## config.mk

```make
export PLATFORM = asap7
export DESIGN_NAME = stage_evaluator
export DESIGN_NICKNAME = d
export VERILOG_FILES = /design/src/rtl/vj_eval_pkg.sv /design/src/rtl/node_fifo.sv /design/src/rtl/stage_evaluator.sv
export SDC_FILE = /design/constraint.sdc
export NUM_CORES = 1
export LEC_CHECK = 0
export BUFFER_PORTS_ARGS = -buffer_cell BUFx2_ASAP7_75t_R
export CAP_MARGIN = 20
export CORE_ASPECT_RATIO = 0.8
export CORE_MARGIN = 1
export CORE_UTILIZATION = 55
export CORNER = WC
export CTS_CLUSTER_DIAMETER = 8
export DETAILED_ROUTE_END_ITERATION = 7
export PLACE_DENSITY = 0.75
export SLEW_MARGIN = 5
export SYNTH_ARGS = -nofsm -noshare
export SYNTH_HDL_FRONTEND = slang
export SYNTH_HIERARCHICAL = 1
export SYNTH_MINIMUM_KEEP_SIZE = 0
export SYNTH_SLANG_ARGS = --single-unit
```

## constraint.sdc

```tcl
# times in ps, capacitances in fF
create_clock -name clk_i -period 1990 [get_ports clk_i]
set_clock_uncertainty 20 [all_clocks]
set_input_delay 398 -clock clk_i [delete_from_list [all_inputs] [get_ports clk_i]]
set_output_delay 398 -clock clk_i [all_outputs]
set_load 1 [all_outputs]
```

## src/rtl/vj_eval_pkg.sv

```systemverilog
// Shared types and helpers for the cascade stage evaluator: FSM states,
// node word layout, node record and the saturating accumulator add.
package vj_eval_pkg;

    typedef enum logic [1:0] {
        IDLE = 2'd0,
        RUN  = 2'd1,
        HOLD = 2'd2
    } state_e;

    localparam int NODE_FIELD_W   = 16;
    localparam int NODE_THR_LSB   = 32;
    localparam int NODE_LEFT_LSB  = 16;
    localparam int NODE_RIGHT_LSB = 0;

    typedef struct packed {
        logic signed [NODE_FIELD_W-1:0] thr;
        logic signed [NODE_FIELD_W-1:0] left;
        logic signed [NODE_FIELD_W-1:0] right;
    } node_t;

    // Adds two sign-extended operands and clamps to a signed range of 'width' bits.
    function automatic logic signed [63:0] sat_add(input logic signed [63:0] a,
                                                   input logic signed [63:0] b,
                                                   input int width);
        logic signed [63:0] sum;
        logic signed [63:0] maxv;
        logic signed [63:0] minv;
        sum  = a + b;
        maxv = (64'sd1 <<< (width - 1)) - 64'sd1;
        minv = -(64'sd1 <<< (width - 1));
        if (sum > maxv) begin
            return maxv;
        end else if (sum < minv) begin
            return minv;
        end
        return sum;
    endfunction

endpackage

```

## src/rtl/node_fifo.sv

```systemverilog
// Synchronous FIFO of decoded node records; head is read from registered
// storage, so a pushed node becomes visible one cycle after the push.
module node_fifo
    import vj_eval_pkg::*;
#(
    parameter int DEPTH = 4
) (
    input  logic                     clk_i,
    input  logic                     rst_i,
    input  logic                     flush_i,
    input  logic                     push_i,
    input  logic                     pop_i,
    input  node_t                    node_i,
    output node_t                    head_o,
    output logic [$clog2(DEPTH):0]   count_o,
    output logic                     empty_o,
    output logic                     full_o
);

    localparam int AW = $clog2(DEPTH);

    node_t             r_mem [DEPTH];
    logic [AW-1:0]     r_wr_ptr;
    logic [AW-1:0]     r_rd_ptr;
    logic [AW:0]       r_count;
    logic              w_do_push;
    logic              w_do_pop;

    assign empty_o = (r_count == '0);
    assign full_o  = (r_count == (AW+1)'(DEPTH));
    assign count_o = r_count;
    assign head_o  = r_mem[r_rd_ptr];

    // A push into a full buffer is dropped unless a pop frees a slot this cycle.
    assign w_do_pop  = pop_i && !empty_o;
    assign w_do_push = push_i && (!full_o || w_do_pop);

    always_ff @(posedge clk_i or posedge rst_i) begin
        if (rst_i) begin
            r_wr_ptr <= '0;
            r_rd_ptr <= '0;
            r_count  <= '0;
        end else if (flush_i) begin
            r_wr_ptr <= '0;
            r_rd_ptr <= '0;
            r_count  <= '0;
        end else begin
            if (w_do_push) begin
                r_wr_ptr <= r_wr_ptr + 1'b1;
            end
            if (w_do_pop) begin
                r_rd_ptr <= r_rd_ptr + 1'b1;
            end
            case ({w_do_push, w_do_pop})
                2'b10:   r_count <= r_count + 1'b1;
                2'b01:   r_count <= r_count - 1'b1;
                default: r_count <= r_count;
            endcase
        end
    end

    always_ff @(posedge clk_i) begin
        if (w_do_push && !flush_i) begin
            r_mem[r_wr_ptr] <= node_i;
        end
    end

endmodule

```

## src/rtl/stage_evaluator.sv

```systemverilog
// Responder end of the cascade ROM sequencer: buffers node words, scores
// in-order features into a per-stage sum and decides pass/fail per stage.
module stage_evaluator
    import vj_eval_pkg::*;
#(
    parameter int DATA_W     = 48,
    parameter int THR_W      = 16,
    parameter int LEAF_W     = 16,
    parameter int ACC_W      = 24,
    parameter int FIFO_DEPTH = 4,
    parameter int ROM_LAT    = 1,
    parameter int STAGE_W    = 5
) (
    input  logic                    clk_i,
    input  logic                    rst_i,
    input  logic                    start_i,
    input  logic                    rom_val_i,
    input  logic [DATA_W-1:0]       rom_data_i,
    input  logic                    stage_val_i,
    input  logic                    stage_last_i,
    input  logic                    feat_val_i,
    input  logic signed [THR_W-1:0] feat_i,
    output logic                    wait_o,
    output logic                    next_stage_o,
    output logic                    break_o,
    output logic                    done_o,
    output logic                    face_o,
    output logic [STAGE_W-1:0]      stage_idx_o,
    output logic                    err_o
);

    localparam int CW    = $clog2(FIFO_DEPTH) + 1;
    localparam int OCC_W = CW + 1;

    state_e                    r_state;
    state_e                    w_next_state;
    logic [ROM_LAT-1:0]        r_inflight;
    logic signed [ACC_W-1:0]   r_acc;
    logic                      r_next_stage;
    logic                      r_break;
    logic                      r_done;
    logic                      r_face;
    logic                      r_err;
    logic [STAGE_W-1:0]        r_stage_idx;

    node_t                     w_node_in;
    node_t                     w_fifo_head;
    node_t                     w_head;
    logic [CW-1:0]             w_fifo_count;
    logic                      w_fifo_empty;
    logic                      w_fifo_full;
    logic                      w_push_strobe;
    logic                      w_bypass;
    logic                      w_push;
    logic                      w_pop;
    logic                      w_consume;
    logic                      w_flush;
    logic signed [LEAF_W-1:0]  w_leaf;
    logic signed [ACC_W-1:0]   w_stage_thr;
    logic                      w_pass;
    logic                      w_decide_ok;
    logic                      w_start;
    logic                      w_fire_next;
    logic                      w_fire_break;
    logic [OCC_W-1:0]          w_occ;
    logic                      w_err_under;
    logic                      w_err_over;
    logic                      w_err_rom;

    assign w_node_in.thr   = rom_data_i[NODE_THR_LSB   +: NODE_FIELD_W];
    assign w_node_in.left  = rom_data_i[NODE_LEFT_LSB  +: NODE_FIELD_W];
    assign w_node_in.right = rom_data_i[NODE_RIGHT_LSB +: NODE_FIELD_W];

    // A feature arriving on an empty buffer takes the node landing this cycle directly.
    assign w_push_strobe = r_inflight[ROM_LAT-1];
    assign w_bypass      = feat_val_i && w_fifo_empty && w_push_strobe;
    assign w_push        = w_push_strobe && !w_bypass;
    assign w_pop         = feat_val_i && !w_fifo_empty;
    assign w_consume     = feat_val_i && (!w_fifo_empty || w_push_strobe);
    assign w_head        = w_bypass ? w_node_in : w_fifo_head;
    assign w_leaf        = (feat_i < w_head.thr) ? w_head.left : w_head.right;
    assign w_flush       = w_fire_break || r_break;

    assign w_stage_thr = rom_data_i[ACC_W-1:0];
    assign w_pass      = (r_acc >= w_stage_thr);
    assign w_decide_ok = stage_val_i && w_fifo_empty && (r_inflight == '0) && !feat_val_i;

    assign w_occ = OCC_W'(w_fifo_count) + OCC_W'($countones(r_inflight));

    assign w_err_under = feat_val_i && w_fifo_empty && !w_push_strobe;
    assign w_err_over  = w_push && w_fifo_full && !w_pop;
    assign w_err_rom   = rom_val_i && stage_val_i;

    node_fifo #(
        .DEPTH (FIFO_DEPTH)
    ) u_node_fifo (
        .clk_i   (clk_i),
        .rst_i   (rst_i),
        .flush_i (w_flush),
        .push_i  (w_push),
        .pop_i   (w_pop),
        .node_i  (w_node_in),
        .head_o  (w_fifo_head),
        .count_o (w_fifo_count),
        .empty_o (w_fifo_empty),
        .full_o  (w_fifo_full)
    );

    // HOLD spends one cycle after a pass so the still-high stage_val_i is not re-judged.
    always_comb begin
        w_next_state = r_state;
        w_start      = 1'b0;
        w_fire_next  = 1'b0;
        w_fire_break = 1'b0;
        case (r_state)
            IDLE: begin
                if (start_i) begin
                    w_start      = 1'b1;
                    w_next_state = RUN;
                end
            end
            RUN: begin
                if (w_decide_ok) begin
                    if (w_pass && !stage_last_i) begin
                        w_fire_next  = 1'b1;
                        w_next_state = HOLD;
                    end else begin
                        w_fire_break = 1'b1;
                        w_next_state = IDLE;
                    end
                end
            end
            HOLD: begin
                w_next_state = RUN;
            end
            default: begin
                w_next_state = IDLE;
            end
        endcase
    end

    always_ff @(posedge clk_i or posedge rst_i) begin
        if (rst_i) begin
            r_state      <= IDLE;
            r_inflight   <= '0;
            r_acc        <= '0;
            r_next_stage <= 1'b0;
            r_break      <= 1'b0;
            r_done       <= 1'b0;
            r_face       <= 1'b0;
            r_err        <= 1'b0;
            r_stage_idx  <= '0;
        end else begin
            r_state      <= w_next_state;
            r_next_stage <= w_fire_next;
            r_break      <= w_fire_break;
            r_done       <= w_fire_break;
            r_err        <= r_err | w_err_under | w_err_over | w_err_rom;

            if (w_flush) begin
                r_inflight <= '0;
            end else begin
                r_inflight <= ROM_LAT'({r_inflight, rom_val_i});
            end

            if (w_start || w_fire_next) begin
                r_acc <= '0;
            end else if (w_consume) begin
                r_acc <= ACC_W'(sat_add(64'(r_acc), 64'(w_leaf), ACC_W));
            end

            if (w_start) begin
                r_stage_idx <= '0;
                r_face      <= 1'b0;
            end else if (w_fire_next) begin
                r_stage_idx <= r_stage_idx + 1'b1;
            end else if (w_fire_break) begin
                r_face <= w_pass && stage_last_i;
            end
        end
    end

    assign wait_o       = (r_state == IDLE) || (w_occ >= OCC_W'(FIFO_DEPTH - 2));
    assign next_stage_o = r_next_stage;
    assign break_o      = r_break;
    assign done_o       = r_done;
    assign face_o       = r_face;
    assign stage_idx_o  = r_stage_idx;
    assign err_o        = r_err;

endmodule

```

After elaboration in Yosys (flattened, before gate mapping)
Memory sizes are Yosys's and may differ from the RTL's.
Cells that the tools add are included.
{"block": "totals", "word_cells": 113, "out_inout_bits": 11, "in_bits": 71, "register_bits": 43, "n_memories": 1, "mem_bits_rw": 192}
{"block": "op_classes", "reduce_logical": 40, "bitwise": 4, "n_addsub": 7, "muxes": 37, "eq_ne": 8, "magnitude_cmp": 5}
{"name": "u_node_fifo.r_mem", "words": 4, "word_bits": 48, "rd": 1, "rd_ports_with_merged_regs": 0, "write_ports": 1, "line_no": "node_fifo.sv:22", "text": "node_t r_mem [DEPTH];"}
{"operator": "2-to-1 mux 24 bit", "count": 5}
{"operator": "2-to-1 mux 48 bit", "count": 1}
{"operator": "adder 24 x 16 -> 25 bit", "count": 1}
{"operator": "> comparator 25 x 24 -> 1 bit, second input constant", "count": 1}
{"operator": "less-than comparator 25 x 24 -> 1 bit, second input constant", "count": 1}
{"operator": ">= comparator 24 bit", "count": 1}
{"operator": "2-to-1 mux 1 bit", "count": 18}
{"operator": "logical AND 1 bit", "count": 17}
{"operator": "less-than comparator 16 bit", "count": 1}
{"operator": "2-to-1 mux 16 bit", "count": 1}
{"operator": "2-to-1 mux 2 bit", "count": 7}
{"operator": "2-to-1 mux 5 bit", "count": 2}
{"operator": "nonzero test 2 bit", "count": 5}
{"operator": "zero test 1 bit", "count": 8}
{"operator": "inequality test 2 bit, second input constant", "count": 3}
{"operator": "one-hot mux 2 bit (3 select lines)", "count": 1}
{"operator": "one-hot mux 3 bit (2 select lines)", "count": 1}
{"operator": "adder 5 x 1 -> 5 bit, second input constant", "count": 1}
{"operator": "logical OR 1 bit", "count": 5}
{"operator": "adder 2 x 1 -> 2 bit, second input constant", "count": 2}
{"operator": "adder 3 x 1 -> 4 bit", "count": 1}
{"operator": "== test 2 x 1 -> 1 bit, second input constant", "count": 2}
{"operator": "== test 2 bit, second input constant", "count": 2}
{"operator": ">= comparator 4 x 2 -> 1 bit, second input constant", "count": 1}
{"operator": "10 further kinds", "count": 13}

Logic depth before layout (Yosys ltp)
Gate-level depths: netlist of run 1.
{"block": "logic_depth", "ltp_word": 15, "ltp_mapped": 32, "mapped_depth_nobuf": 27}

By module
Netlist of run 1, hierarchy kept.
{"module": "node_fifo", "n_inst": 1, "seq_area_each_um2": 58.641, "cells_each": 1140, "area_per_inst_um2": 140.493}
{"module": "stage_evaluator", "n_inst": 1, "seq_area_each_um2": 13.647, "cells_each": 739, "area_per_inst_um2": 83.223}

Least setup slack after synthesis of run 1
No wires, ideal clock.
{"block": "synth_timing", "path_kind": "input port to flip-flop", "startpoint": "in feat_val_i", "endpoint": "reg r_acc[18]", "setup_ps": 38.8, "arrival_time_ps": 1577.9, "path_stages": 28, "setup_slack_ps": 353.3, "required_time_ps": 1931.2, "path_buffers": 5, "path_cell_list": "BUFx6f -> NAND2x2 -> BUFx6f -> OR3x1 -> AND3x1 -> OR5x1 -> OR4x1 -> AOI211x1 -> BUFx3 -> BUFx3 -> OR3x1 -> AND4x1 -> AND4x1 -> AND2x2 -> AO221x1 -> AO21x1 -> NOR2x1 -> AND4x1 -> OA21x2 -> NOR2x1 -> FAx1 -> NAND2x1 -> AND3x1 -> NAND2x1 -> BUFx2 -> OA211x2 -> AO21x1 -> NAND2x1"}
{"block": "synth_via", "elab_chain_cells": 14, "word_cells_on_any_way": 23, "cone_classes": "add/sub (1); order compare (3); mux (12); reduce/logical (7)"}
{"element": "start, declared", "line_no": "stage_evaluator.sv:21", "text": "input logic feat_val_i,"}
{"element": "logical AND 1 bit (2 in a row)", "line_no": "stage_evaluator.sv:76", "text": "assign w_bypass = feat_val_i && w_fifo_empty && w_push_strobe;"}
{"element": "2-to-1 mux 48 bit", "line_no": "stage_evaluator.sv:80", "text": "assign w_head = w_bypass ? w_node_in : w_fifo_head;"}
{"element": "less-than comparator 16 bit", "line_no": "stage_evaluator.sv:81", "text": "assign w_leaf = (feat_i < w_head.thr) ? w_head.left : w_head.right;"}
{"element": "2-to-1 mux 16 bit", "line_no": "stage_evaluator.sv:81"}
{"element": "adder 24 x 16 -> 25 bit", "line_no": "vj_eval_pkg.sv:29", "text": "sum = a + b;"}
{"element": "less-than comparator 25 x 24 -> 1 bit", "line_no": "vj_eval_pkg.sv:34", "text": "end else if (sum < minv) begin"}
{"element": "2-to-1 mux 1 bit", "line_no": "vj_eval_pkg.sv:34"}
{"element": "2-to-1 mux 1 bit", "line_no": "vj_eval_pkg.sv:32", "text": "if (sum > maxv) begin"}
{"element": "2-to-1 mux 1 bit", "line_no": "stage_evaluator.sv:168", "text": "end else if (w_consume) begin"}
{"element": "2-to-1 mux 1 bit", "line_no": "stage_evaluator.sv:166", "text": "if (w_start || w_fire_next) begin"}
{"element": "2-to-1 mux 24 bit", "line_no": "vj_eval_pkg.sv:37", "text": "return sum;"}
{"element": "2-to-1 mux 24 bit", "line_no": "stage_evaluator.sv:168"}
{"element": "2-to-1 mux 24 bit", "line_no": "stage_evaluator.sv:166"}
{"element": "end signal, assigned", "line_no": "stage_evaluator.sv:169", "text": "r_acc <= ACC_W'(sat_add(64'(r_acc), 64'(w_leaf), ACC_W));"}
{"element": "end, declared", "line_no": "stage_evaluator.sv:38", "text": "logic signed [ACC_W-1:0] r_acc;"}
Several ways; a longest one is shown, not always the timed one. The select of a mux whose other input is x is not followed.
A chain may end at the register's enable or synchronous reset.

Worst setup path after layout of run 1
{"block": "layout_timing", "startpoint": "in feat_val_i", "endpoint": "reg r_acc[17]"}
The elaborated chain is that of the path after synthesis.

==> results of run 1 <==
-- critical path, stage by stage --
cell and delay [ps]:
BUFx2_ASAP7_75t_R 46, AND2x4_ASAP7_75t_R 73, NAND2x1_ASAP7_75t_R 70, OA211x2_ASAP7_75t_R 80
OR3x1_ASAP7_75t_R 45, OR4x1_ASAP7_75t_R 66, AO211x2_ASAP7_75t_R 77, NAND2x1_ASAP7_75t_R 119
AOI21x1_ASAP7_75t_R 71, MAJx2_ASAP7_75t_R 63, AO21x1_ASAP7_75t_R 31, AO21x1_ASAP7_75t_R 46
AO21x1_ASAP7_75t_R 55, NOR2x1_ASAP7_75t_R 27, AND4x1_ASAP7_75t_R 47, OA21x2_ASAP7_75t_R 34
NOR2x1_ASAP7_75t_R 22, FAx1_ASAP7_75t_R 114, NAND2x1_ASAP7_75t_R 39, AND3x1_ASAP7_75t_R 70
NAND2x1_ASAP7_75t_R 78, NOR2x1_ASAP7_75t_R 96, AND3x1_ASAP7_75t_R 58, AO221x1_ASAP7_75t_R 31
-- how the worst max path moves through the flow --
stage | end | start
global route | r_acc[17] | feat_val_i
floorplan | r_acc[18] | feat_val_i
global placement | r_acc[17] | feat_val_i
CTS | r_acc[17] | feat_val_i
finish | r_acc[17] | feat_val_i
detailed placement | r_acc[17] | feat_val_i
-- power breakdown --
group | switching (W) | internal, W
Sequential | 0.0000402 | 0.000207
Clock | 0.0000436 | 0.0000501
Combinational | 0.000297 | 0.000261
-- cell type report --
cell class	instances	area, sq um
Tap cell	132	3.85
Sequential cell	235	72.3
Timing Repair Buffer	110	8.43
Fill cell	2080	171
Clock buffer	20	5.77
Clock inverter	8	1.62
Tie cell	43	1.88
Multi-Input combinational cell	1247	127
Inverter	223	9.83
-- flip-flops by register name, indices dropped and copies added (netlist names) --
signal	cells
u_node_fifo/r_mem	192
r_acc	24
stage_idx_o	5
u_node_fifo/count_o	3
r_state	2
u_node_fifo/r_rd_ptr	2
u_node_fifo/r_wr_ptr	2
done_o	1
err_o	1
face_o	1
next_stage_o	1
r_inflight	1
-- per-layer routing --
metal / wire length, um / vias to the layer above / track usage
M7: 0 / - / 0
M6: 5 / 0 / 0
M5: 108 / 2 / 0.0178
M4: 797 / 115 / 0.0389
M3: 2530 / 1484 / 0.251
M2: 2050 / 9622 / 0.328
M1: - / 6534 / -
-- stage by stage --
| stage | area (sq um) | std cells | setup slack (ps) | utilization |
|---|---|---|---|---|
| after floorplan | 226 | 1920 | 353 | - |
| after detailed placement | 223 | 1990 | 87.2 | 0.557 |
| after CTS | 231 | 2018 | 208 | 0.575 |
| after global placement | 223 | 1990 | 122 | 0.557 |
| after global routing | 231 | 2018 | 136 | 0.575 |
| final | 231 | 2018 | 180 | 0.575 |
-- placed cells by master (no fill, tap or decap), types with 67 or more instances in the layout --
| cell | n |
|---|---|
| OA21x2_ASAP7_75t_R | 71 |
| AND4x1_ASAP7_75t_R | 124 |
| INVx1_ASAP7_75t_R | 219 |
| NOR2x1_ASAP7_75t_R | 67 |
| AOI21x1_ASAP7_75t_R | 93 |
| AND3x1_ASAP7_75t_R | 77 |
| BUFx2_ASAP7_75t_R | 96 |
| OR4x1_ASAP7_75t_R | 67 |
| DFFHQNx1_ASAP7_75t_R | 192 |
| AO21x1_ASAP7_75t_R | 307 |
| NAND2x1_ASAP7_75t_R | 104 |
-- cells by family (layout without fill, tap and decap cells) --
kind of cell               after synthesis  in the layout
AOI/OAI and AO/OA                      627            627
and+or+nand+nor                        579            579
buffers and inverters                  395            361
DFF                                    235            235
xor gates and xnor gates                27             27
adders and majority gates               14             14
other                                    2             43
==> insert_results.sql, run 1 <==
INSERT INTO impl_metrics (metric_group, metric, value, unit) VALUES
('outcome', 'status', 'finished clean', ''),
('synthesis', 'largest_family_of_logic_cells_by_synthesized_area', 'compound AO/OA/AOI/OAI gates', ''),
('synthesis', 'postSynthRegisterBits', '235', ''),
('synthesis', 'yosysMostFrequentCell', 'AO21x1_ASAP7_75t_R', ''),
('place', 'place.detailed.hpwl', '3.62', 'mm'),
('timing', 'post-route-period-util', '0.910', ''),
('worst_setup_path', 'r2r_cells', '26', ''),
('cells_and_area', 'layout.nets', '1949', ''),
('worst_setup_path', 'critPathCaptureType', 'flop', ''),
('timing', 'finalHoldViolCount', '0', ''),
('detailed_routing', 'finalWirelength', '5.50', 'mm'),
('clock_tree', 'cts_post_setup_buffers_inserted', '0', ''),
('synthesis', 'synthesis.instances', '1879', ''),
('clock_tree', 'max-clock-path-buffers', '3', ''),
('power_and_ir_drop', 'vdd_drop_max', '0.00144', 'V'),
('clock_tree', 'clock_latency', '124', 'ps'),
('floorplan', 'die_area', '492', 'sq um'),
('clock_tree', 'postCtsHoldBufs', '0', ''),
('synthesis', 'netlist_area', '224', 'sq um'),
('worst_setup_path', 'timing.rr.start', 'u_node_fifo/r_rd_ptr[0]', ''),
('synthesis', 'synth_cell_types', '49', ''),
('min_path', 'hold_path_depth', '1', ''),
('timing', 'maxClockFrequency', '552', 'MHz'),
('place', 'place_congestion', '0.625', ''),
('synthesis', 'synthDominantAreaCellType', 'DFFHQNx1_ASAP7_75t_R', ''),
('worst_setup_path', 'criticalPathCategory', 'input port to flop', ''),
('clock_tree', 'tritoncts', 'done', ''),
('timing', 'maxSlewHeadroom', '0.135', ''),
('synthesis', 'synthSimpleGateAreaFrac', '0.244', ''),
('synthesis', 'synth_sequential_area_ratio', '0.323', ''),
('place', 'port_buffers', '81', ''),
('power_and_ir_drop', 'fin_total_pwr', '0.000901', 'W'),
('timing', 'accumulated_negative_setup_slack', '0', 'ps'),
('run', 'max-cap-violations', '0', ''),
('floorplan', 'top_level_ports', '82', ''),
('synthesis', 'synthesis.area_per_instance', '0.119', 'sq um'),
('detailed_routing', 'num_vias', '17800', ''),
('floorplan', 'floorplan.die.width', '24.5', 'um'),
('floorplan', 'die_y', '20.0', 'um'),
('timing', 'grt_setup_unrepaired', 'false', ''),
('synthesis', 'synth_top_area_frac', '0.250', ''),
('synthesis', 'async_flop_share', '0.183', ''),
('synthesis', 'share_of_the_synthesized_area_in_compound_gates_ao_oa_aoi_oai', '0.295', ''),
('detailed_routing', 'detailedRoute.firstPassIterationCount', '4', ''),
('clock_tree', 'clock_sink_count', '235', ''),
('grt', 'largest_net_degree_at_the_start_of_global_routing', '93', ''),
('timing', 'final_max_slew_viol_count', '0', ''),
('detailed_routing', 'detail-route-antenna-nets', '0', ''),
('worst_setup_path', 'critical_path_peak_fanout', '26', ''),
('grt', 'number_of_global_route_vias_before_repair', '15500', ''),
('cells_and_area', 'diodes', '0', ''),
('power_and_ir_drop', 'static-leakage-power', '2500', 'nW'),
('floorplan', 'floorplan.initialDensity', '0.558', ''),
('min_path', 'timing.hold.worst.class', 'flop to flop', ''),
('worst_setup_path', 'setup.worst_path.start_class', 'input port', ''),
('clock_tree', 'clk_pin_slew', '23', 'ps'),
('cells_and_area', 'areaGrowthSynthToFinish', '3.13', '%'),
('detailed_routing', 'drc', '0', ''),
('clock_tree', 'cts_root_buffer_type', 'BUFx8_ASAP7_75t_R', ''),
('floorplan', 'floorplan.core_area', '401', 'sq um'),
('synthesis', 'post_synth_fa_ha_maj_area_fraction', '0.00886', ''),
('timing', 'worst_hold_slack', '60.3', 'ps'),
('timing', 'finalWorstPathRequiredPeriod', '1810', 'ps'),
('synthesis', 'synth_xor_area_frac', '0.0194', ''),
('clock_tree', 'cts_resized', '0', ''),
('worst_setup_path', 'timing.critical_path.required', '2054', 'ps'),
('clock_tree', 'cts_inserted_buffers', '16', ''),
('grt', 'grt.total_usage', '0.130', ''),
('grt', 'grt_pass1_wl', '8.38', 'mm'),
('detailed_routing', 'first_iter_violations', '518', ''),
('synthesis', 'yosys-top-cells-count', 'AO21x1_ASAP7_75t_R (307), INVx1_ASAP7_75t_R (222), DFFHQNx1_ASAP7_75t_R (192), BUFx2_ASAP7_75t_R (133), AND4x1_ASAP7_75t_R (124)', '');
Power figures use the tool's default switching activity.
==> run 2, diff against run 1 <==
- CORE_ASPECT_RATIO: 0.8 -> default
- MAX_ROUTING_LAYER: default -> M5
- SETUP_SLACK_MARGIN: default -> 2.0
==> run 2 against run 1 <==
  * Sequential power about the same
  * Largest cell class unchanged
  * Largest power group unchanged
  * Combinational power about the same
  * Non-clock buffer count unchanged
  * Critical path depth up 2
==> insert_results.sql, run 2 (synthesis results as in run 1) <==
INSERT INTO impl_metrics (metric_group, metric, value, unit) VALUES
('floorplan', 'die_y', '22.2', 'um'),
('clock_tree', 'cts_inserted_buffers', '31', ''),
('timing', 'maxClockFrequency', '569', 'MHz'),
('power_and_ir_drop', 'power.density', '3890', 'nW/um^2'),
('cells_and_area', 'num-fill-cells', '2207', ''),
('clock_tree', 'tritoncts', 'done', ''),
('cells_and_area', 'diodes', '0', ''),
('worst_setup_path', 'r2r_cells', '26', ''),
('grt', 'largest_net_degree_at_the_start_of_global_routing', '96', ''),
('timing', 'maxSlewHeadroom', '0.125', ''),
('timing', 'finalSetupViolCount', '0', ''),
('outcome', 'status', 'finished clean', ''),
('timing', 'finalWorstPathRequiredPeriod', '1757', 'ps'),
('min_path', 'hold_path.startpoint', 'u_node_fifo/r_mem[2][16]', ''),
('worst_setup_path', 'setup.worst_path.start_class', 'flop', ''),
('grt', 'grt_remaining_overflow', '0', ''),
('min_path', 'hold_path_end', 'u_node_fifo/r_mem[2][16]', ''),
('clock_tree', 'cts_resized', '0', ''),
('detailed_routing', 'detail-route-antenna-nets', '0', ''),
('floorplan', 'die_area', '491', 'sq um'),
('worst_setup_path', 'timing.critical_path.required', '2089', 'ps'),
('clock_tree', 'max-clock-path-buffers', '3', ''),
('cells_and_area', 'drive_above_1_share', '0.224', ''),
('grt', 'grt.total_usage', '0.169', ''),
('timing', 'finalHoldViolCount', '0', ''),
('place', 'place.detailed.hpwl', '3.56', 'mm'),
('worst_setup_path', 'data_arrival_at_the_endpoint_of_the_critical_path', '1856', 'ps'),
('worst_setup_path', 'criticalPathCategory', 'flop to flop', ''),
('worst_setup_path', 'critPathCaptureType', 'flop', ''),
('floorplan', 'floorplan.core_area', '402', 'sq um'),
('place', 'place_congestion', '0.704', ''),
('floorplan', 'floorplan.die.width', '22.2', 'um'),
('detailed_routing', 'wl_per_cell', '2.61', 'um'),
('power_and_ir_drop', 'fin_total_pwr', '0.000901', 'W'),
('worst_setup_path', 'ff2ff_setup_slack', '233', 'ps'),
('cells_and_area', 'largest_register_ff_count', '192', ''),
('clock_tree', 'cts-htree-levels', '1', ''),
('detailed_routing', 'finalWirelength', '5.38', 'mm'),
('timing', 'worst-slew-pin-transition', '280', 'ps'),
('floorplan', 'top_level_ports', '82', ''),
('detailed_routing', 'first_iter_violations', '577', ''),
('detailed_routing', 'detailedRoute.firstPassIterationCount', '4', ''),
('cells_and_area', 'areaGrowthSynthToFinish', '3.41', '%'),
('cells_and_area', 'layout.nets', '1964', ''),
('floorplan', 'floorplan.initialDensity', '0.556', ''),
('worst_setup_path', 'critical_path_peak_fanout', '65', ''),
('clock_tree', 'cts_post_setup_buffers_inserted', '0', ''),
('worst_setup_path', 'timing.rr.start', 'u_node_fifo/r_rd_ptr[0]', ''),
('clock_tree', 'clk_pin_slew', '24', 'ps'),
('worst_setup_path', 'regToRegEndpoint', 'r_acc[18]', ''),
('min_path', 'timing.hold.worst.class', 'flop to flop', ''),
('clock_tree', 'cts_root_buffer_type', 'BUFx4_ASAP7_75t_R', ''),
('clock_tree', 'postCtsHoldBufs', '0', ''),
('cells_and_area', 'layout_commonest_cell', 'AO21x1_ASAP7_75t_R', ''),
('timing', 'grt_setup_unrepaired', 'false', ''),
('cells_and_area', 'mostFrequentLayoutCells', 'AO21x1_ASAP7_75t_R (307), INVx1_ASAP7_75t_R (219), DFFHQNx1_ASAP7_75t_R (192)', ''),
('cells_and_area', 'layout_utilization', '0.575', ''),
('cells_and_area', 'largest_register', 'u_node_fifo/r_mem', ''),
('grt', 'number_of_global_route_vias_before_repair', '15500', ''),
('place', 'port_buffers', '81', ''),
('floorplan', 'placementRows', '74', ''),
('timing', 'final_max_slew_viol_count', '0', ''),
('grt', 'grt_pass1_wl', '8.20', 'mm'),
('timing', 'accumulated_negative_setup_slack', '0', 'ps'),
('cells_and_area', 'area_occupied_by_multi_input_gates', '127', 'sq um'),
('timing', 'post-route-period-util', '0.883', ''),
('cells_and_area', 'area.sequential', '72.3', 'sq um'),
('clock_tree', 'clock_sink_count', '235', ''),
('clock_tree', 'clock_latency', '160', 'ps'),
('power_and_ir_drop', 'static-leakage-power', '2500', 'nW'),
('power_and_ir_drop', 'vdd_drop_max', '0.00153', 'V'),
('min_path', 'hold_path_depth', '1', ''),
('detailed_routing', 'drc', '0', ''),
('detailed_routing', 'num_vias', '17400', ''),
('detailed_routing', 'avgViaCountPerCell', '8.47', ''),
('run', 'max-cap-violations', '0', '');
-- run 2: cell count changes in the layout (fill, tap and decap cells not counted), moves of 2 or more --
cell                      before  now
BUFx4_ASAP7_75t_R              0    4
BUFx4f_ASAP7_75t_R             1    6
BUFx5_ASAP7_75t_R              7    4
CKINVDCx5p33_ASAP7_75t_R       2    0
BUFx2_ASAP7_75t_R             96  109
BUFx8_ASAP7_75t_R              3   28
BUFx16f_ASAP7_75t_R           14    0
-- run 2: how the worst max path moves through the flow --
stage	startpoint	end	slack [ps]	cells past startpoint
after CTS	u_node_fifo/r_rd_ptr[0]	r_acc[18]	255	27
after global routing	u_node_fifo/r_rd_ptr[0]	r_acc[18]	180	27
after floorplan	feat_val_i	r_acc[18]	353	28
after global placement	feat_val_i	r_acc[18]	156	25
after detailed placement	feat_val_i	r_acc[18]	136	25
final	u_node_fifo/r_rd_ptr[0]	r_acc[18]	233	26
-- run 2: layout make-up --
type | instances | area share
clock buffers | 49 | 0.0310
clock inverters | 5 | 0.00195
inverters | 223 | 0.0425
multi-input cells | 1247 | 0.549
flip-flops and latches | 235 | 0.312
well taps | 148 | 0.0187
tie cells | 43 | 0.00813
repair buffers | 110 | 0.0361
-- run 2: metal layers --
layer,track usage,routed length (um)
M7,-,0
M2,0.306,1940
M5,0.0196,134
M4,0.0328,657
M3,0.270,2640
M6,-,0
-- run 2: stage by stage --
step                area [sq um]  setup WS (ps)  hold slack, ps  cells
floorplan                    226            353            55.9   1920
detailed placement           224            136            59.9   2006
CTS                          231            255            60.3   2060
global placement             224            156            58.0   2006
global route                 231            180            62.0   2060
finish                       231            233            60.0   2060
-- run 2: where the power goes --
part | internal (W) | leakage (nW) | switching (W)
registers | 0.000207 | 677 | 0.0000416
logic | 0.000262 | 1680 | 0.000294
clock network | 0.0000532 | 137 | 0.0000414
-- run 2: worst max-delay path: stages (launching register included) --
cell and delay (ps):
DFFASRHQNx1_ASAP7_75t_R 187, BUFx6f_ASAP7_75t_R 107, OA211x2_ASAP7_75t_R 74, AO21x1_ASAP7_75t_R 33, OAI21x1_ASAP7_75t_R 24, AND3x1_ASAP7_75t_R 47
OR5x1_ASAP7_75t_R 69, OR4x1_ASAP7_75t_R 71, AO211x2_ASAP7_75t_R 82, NAND2x1_ASAP7_75t_R 123, AOI21x1_ASAP7_75t_R 70, MAJx2_ASAP7_75t_R 62
AO21x1_ASAP7_75t_R 31, AO21x1_ASAP7_75t_R 47, AO21x1_ASAP7_75t_R 58, NOR2x1_ASAP7_75t_R 28, AND4x1_ASAP7_75t_R 49, OA21x2_ASAP7_75t_R 35
NOR2x1_ASAP7_75t_R 21, FAx1_ASAP7_75t_R 109, NAND2x1_ASAP7_75t_R 39, AND3x1_ASAP7_75t_R 71, NAND2x1_ASAP7_75t_R 35, BUFx2_ASAP7_75t_R 63
OA211x2_ASAP7_75t_R 58, AO21x1_ASAP7_75t_R 37, NAND2x1_ASAP7_75t_R 18
==> run 3, diff against run 2 <==
- CORE_UTILIZATION: 55 -> 62
- PLACE_DENSITY: 0.75 -> 0.82
==> run 3 against run 2 <==
  * Critical path depth is the same
  * Non-clock buffer count is 2 lower
  * Power down 0.43%
  * Clock power is 2% lower
  * Cell area barely moved
  * Final cell count decreased by 0.34%
  * Die area down 10%
  * Combinational power hardly changed
  * Register-to-register slack lost 9.8 ps
  * Worst hold slack got worse by 0.056 ps
  * Global-route usage grew 1.6 points
  * Critical path type unchanged
  * Highest routed layer unchanged
==> insert_results.sql, run 3 (synthesis results as in run 1) <==
INSERT INTO impl_metrics (metric_group, metric, value, unit) VALUES
('outcome', 'status', 'finished clean', ''),
('clock_tree', 'tritoncts', 'done', ''),
('detailed_routing', 'avgViaCountPerCell', '8.59', ''),
('power_and_ir_drop', 'power.density', '3880', 'nW/um^2'),
('worst_setup_path', 'timing.critical_path.required', '2094', 'ps'),
('min_path', 'timing.hold.worst.class', 'flop to flop', ''),
('floorplan', 'placementRows', '70', ''),
('grt', 'largest_net_degree_at_the_start_of_global_routing', '106', ''),
('clock_tree', 'cts_resized', '0', ''),
('grt', 'number_of_global_route_vias_before_repair', '15900', ''),
('floorplan', 'die_y', '21.0', 'um'),
('detailed_routing', 'detail-route-antenna-nets', '0', ''),
('detailed_routing', 'finalWirelength', '5.27', 'mm'),
('detailed_routing', 'first_iter_violations', '397', ''),
('power_and_ir_drop', 'static-leakage-power', '2490', 'nW'),
('timing', 'worst-slew-pin-transition', '279', 'ps'),
('grt', 'grt_remaining_overflow', '0', ''),
('clock_tree', 'cts_post_setup_buffers_inserted', '0', ''),
('clock_tree', 'cts_root_buffer_type', 'BUFx4_ASAP7_75t_R', ''),
('floorplan', 'floorplan.die.width', '21.0', 'um'),
('detailed_routing', 'wl_per_cell', '2.57', 'um'),
('worst_setup_path', 'critical_path_peak_fanout', '39', ''),
('floorplan', 'floorplan.core_area', '358', 'sq um'),
('cells_and_area', 'largest_register_ff_count', '192', ''),
('timing', 'finalWorstPathRequiredPeriod', '1767', 'ps'),
('detailed_routing', 'm3_length', '2.68', 'mm'),
('cells_and_area', 'diodes', '0', ''),
('place', 'place_congestion', '0.730', ''),
('detailed_routing', 'drc', '0', ''),
('power_and_ir_drop', 'vdd_drop_max', '0.00137', 'V'),
('timing', 'finalSetupViolCount', '0', ''),
('min_path', 'hold_path_depth', '1', ''),
('worst_setup_path', 'worst_path_max_delay_cell', 'DFFASRHQNx1_ASAP7_75t_R', ''),
('clock_tree', 'cts-htree-levels', '1', ''),
('timing', 'finalHoldViolCount', '0', ''),
('detailed_routing', 'num_vias', '17600', ''),
('floorplan', 'top_level_ports', '82', ''),
('cells_and_area', 'mostFrequentLayoutCells', 'AO21x1_ASAP7_75t_R (307), INVx1_ASAP7_75t_R (218), DFFHQNx1_ASAP7_75t_R (192)', ''),
('cells_and_area', 'areaGrowthSynthToFinish', '3.32', '%'),
('detailed_routing', 'route.layer.m2.wl', '1.85', 'mm'),
('cells_and_area', 'layout_commonest_cell', 'AO21x1_ASAP7_75t_R', ''),
('detailed_routing', 'm4RoutedLength', '608', 'um'),
('cells_and_area', 'largest_register', 'u_node_fifo/r_mem', ''),
('timing', 'maxClockFrequency', '566', 'MHz'),
('clock_tree', 'clk_pin_slew', '23', 'ps'),
('place', 'place.detailed.hpwl', '3.48', 'mm'),
('floorplan', 'floorplan.initialDensity', '0.625', ''),
('place', 'port_buffers', '81', ''),
('worst_setup_path', 'r2r_cells', '26', ''),
('place', 'preCtsSetupSlack', '116', 'ps'),
('timing', 'post-route-period-util', '0.888', ''),
('worst_setup_path', 'criticalPathCategory', 'flop to flop', ''),
('timing', 'grt_setup_unrepaired', 'false', ''),
('worst_setup_path', 'critPathCaptureType', 'flop', ''),
('floorplan', 'die_area', '441', 'sq um'),
('timing', 'maxSlewHeadroom', '0.127', ''),
('cells_and_area', 'drive_above_1_share', '0.225', ''),
('timing', 'accumulated_negative_setup_slack', '0', 'ps'),
('clock_tree', 'postCtsHoldBufs', '0', ''),
('run', 'max-cap-violations', '0', ''),
('worst_setup_path', 'critical-path-max-stage-delay', '179', 'ps'),
('clock_tree', 'cts_inserted_buffers', '31', ''),
('worst_setup_path', 'setup.worst_path.start_class', 'flop', ''),
('clock_tree', 'clock_latency', '158', 'ps'),
('detailed_routing', 'detailedRoute.firstPassIterationCount', '4', ''),
('worst_setup_path', 'data_arrival_at_the_endpoint_of_the_critical_path', '1871', 'ps'),
('worst_setup_path', 'critical_path.most_common_cell', 'AO21x1_ASAP7_75t_R', ''),
('detailed_routing', 'top_signal_layer_used', 'M5', ''),
('clock_tree', 'max-clock-path-buffers', '3', ''),
('cells_and_area', 'layout.nets', '1962', ''),
('timing', 'timing.final.ws_setup', '223', 'ps'),
('grt', 'grt.total_usage', '0.185', ''),
('clock_tree', 'clock_sink_count', '235', ''),
('timing', 'final_max_slew_viol_count', '0', ''),
('grt', 'grt_pass1_wl', '8.11', 'mm');
-- run 3: cell count changes in the layout (fill, tap and decap cells not counted), sizes merged --
cell,previous run,this run
CKINVDC,0,1
INV,228,226
BUF,159,161
-- run 3: through the flow --
stage / utilization / hold WS (ps) / instance area (sq um) / total power [W] / instances
final: 0.645 / 60.0 / 231 / 0.000897 / 2053
after CTS: 0.645 / 59.8 / 231 / 0.000889 / 2053
after global placement: 0.624 / 58.1 / 223 / 0.000791 / 1996
after detailed placement: 0.624 / 59.4 / 223 / 0.000798 / 1996
after floorplan: - / 55.9 / 226 / 0.000753 / 1920
after global routing: 0.645 / 62.5 / 231 / 0.000924 / 2053
-- run 3: cell type report --
cell class,instances,area [sq um]
clock buffers,53,7.14
fillers,1913,127
flip-flops and latches,235,72.3
tie cells,43,1.88
multi-input cells,1247,127
inverters,223,9.83
clock inverters,4,0.569
well taps,140,4.08
repair buffers,108,8.30
-- run 3: layer usage --
| layer | vias to the layer above | GRT usage |
|---|---|---|
| M1 | 6575 | - |
| M2 | 9548 | 0.326 |
| M3 | 1362 | 0.309 |
| M4 | 152 | 0.0247 |
| M5 | 0 | 0.0273 |
| M6 | 0 | - |
| M7 | - | - |
-- run 3: worst max-delay path, delay by kind of cell, from the launching register on --
kind                       cells  cell delay [ps]
and+or+nand+nor               12              739
AOI/OAI and AO/OA             11              464
DFF                            1              179
adders and majority gates      2              177
buffers and inverters          1              128
-- run 3: final timing paths --
path | from | to | slack [ps]
min in group asynchronous | rst_i | u_node_fifo/r_wr_ptr[0] | 248
hold reg to reg | u_node_fifo/r_mem[0][16] | u_node_fifo/r_mem[0][16] | 60
max in group asynchronous | rst_i | r_acc[6] | 1588
setup reg to reg | u_node_fifo/r_rd_ptr[0] | r_acc[17] | 223
hold / removal | u_node_fifo/r_mem[0][16] | u_node_fifo/r_mem[0][16] | 60
setup / recovery | u_node_fifo/r_rd_ptr[0] | r_acc[17] | 223
-- run 3: power breakdown --
part / total [W] / internal, W / switching (W)
clock: 0.0000927 / 0.0000512 / 0.0000413
sequential: 0.000247 / 0.000207 / 0.0000397
combinational: 0.000557 / 0.000261 / 0.000294
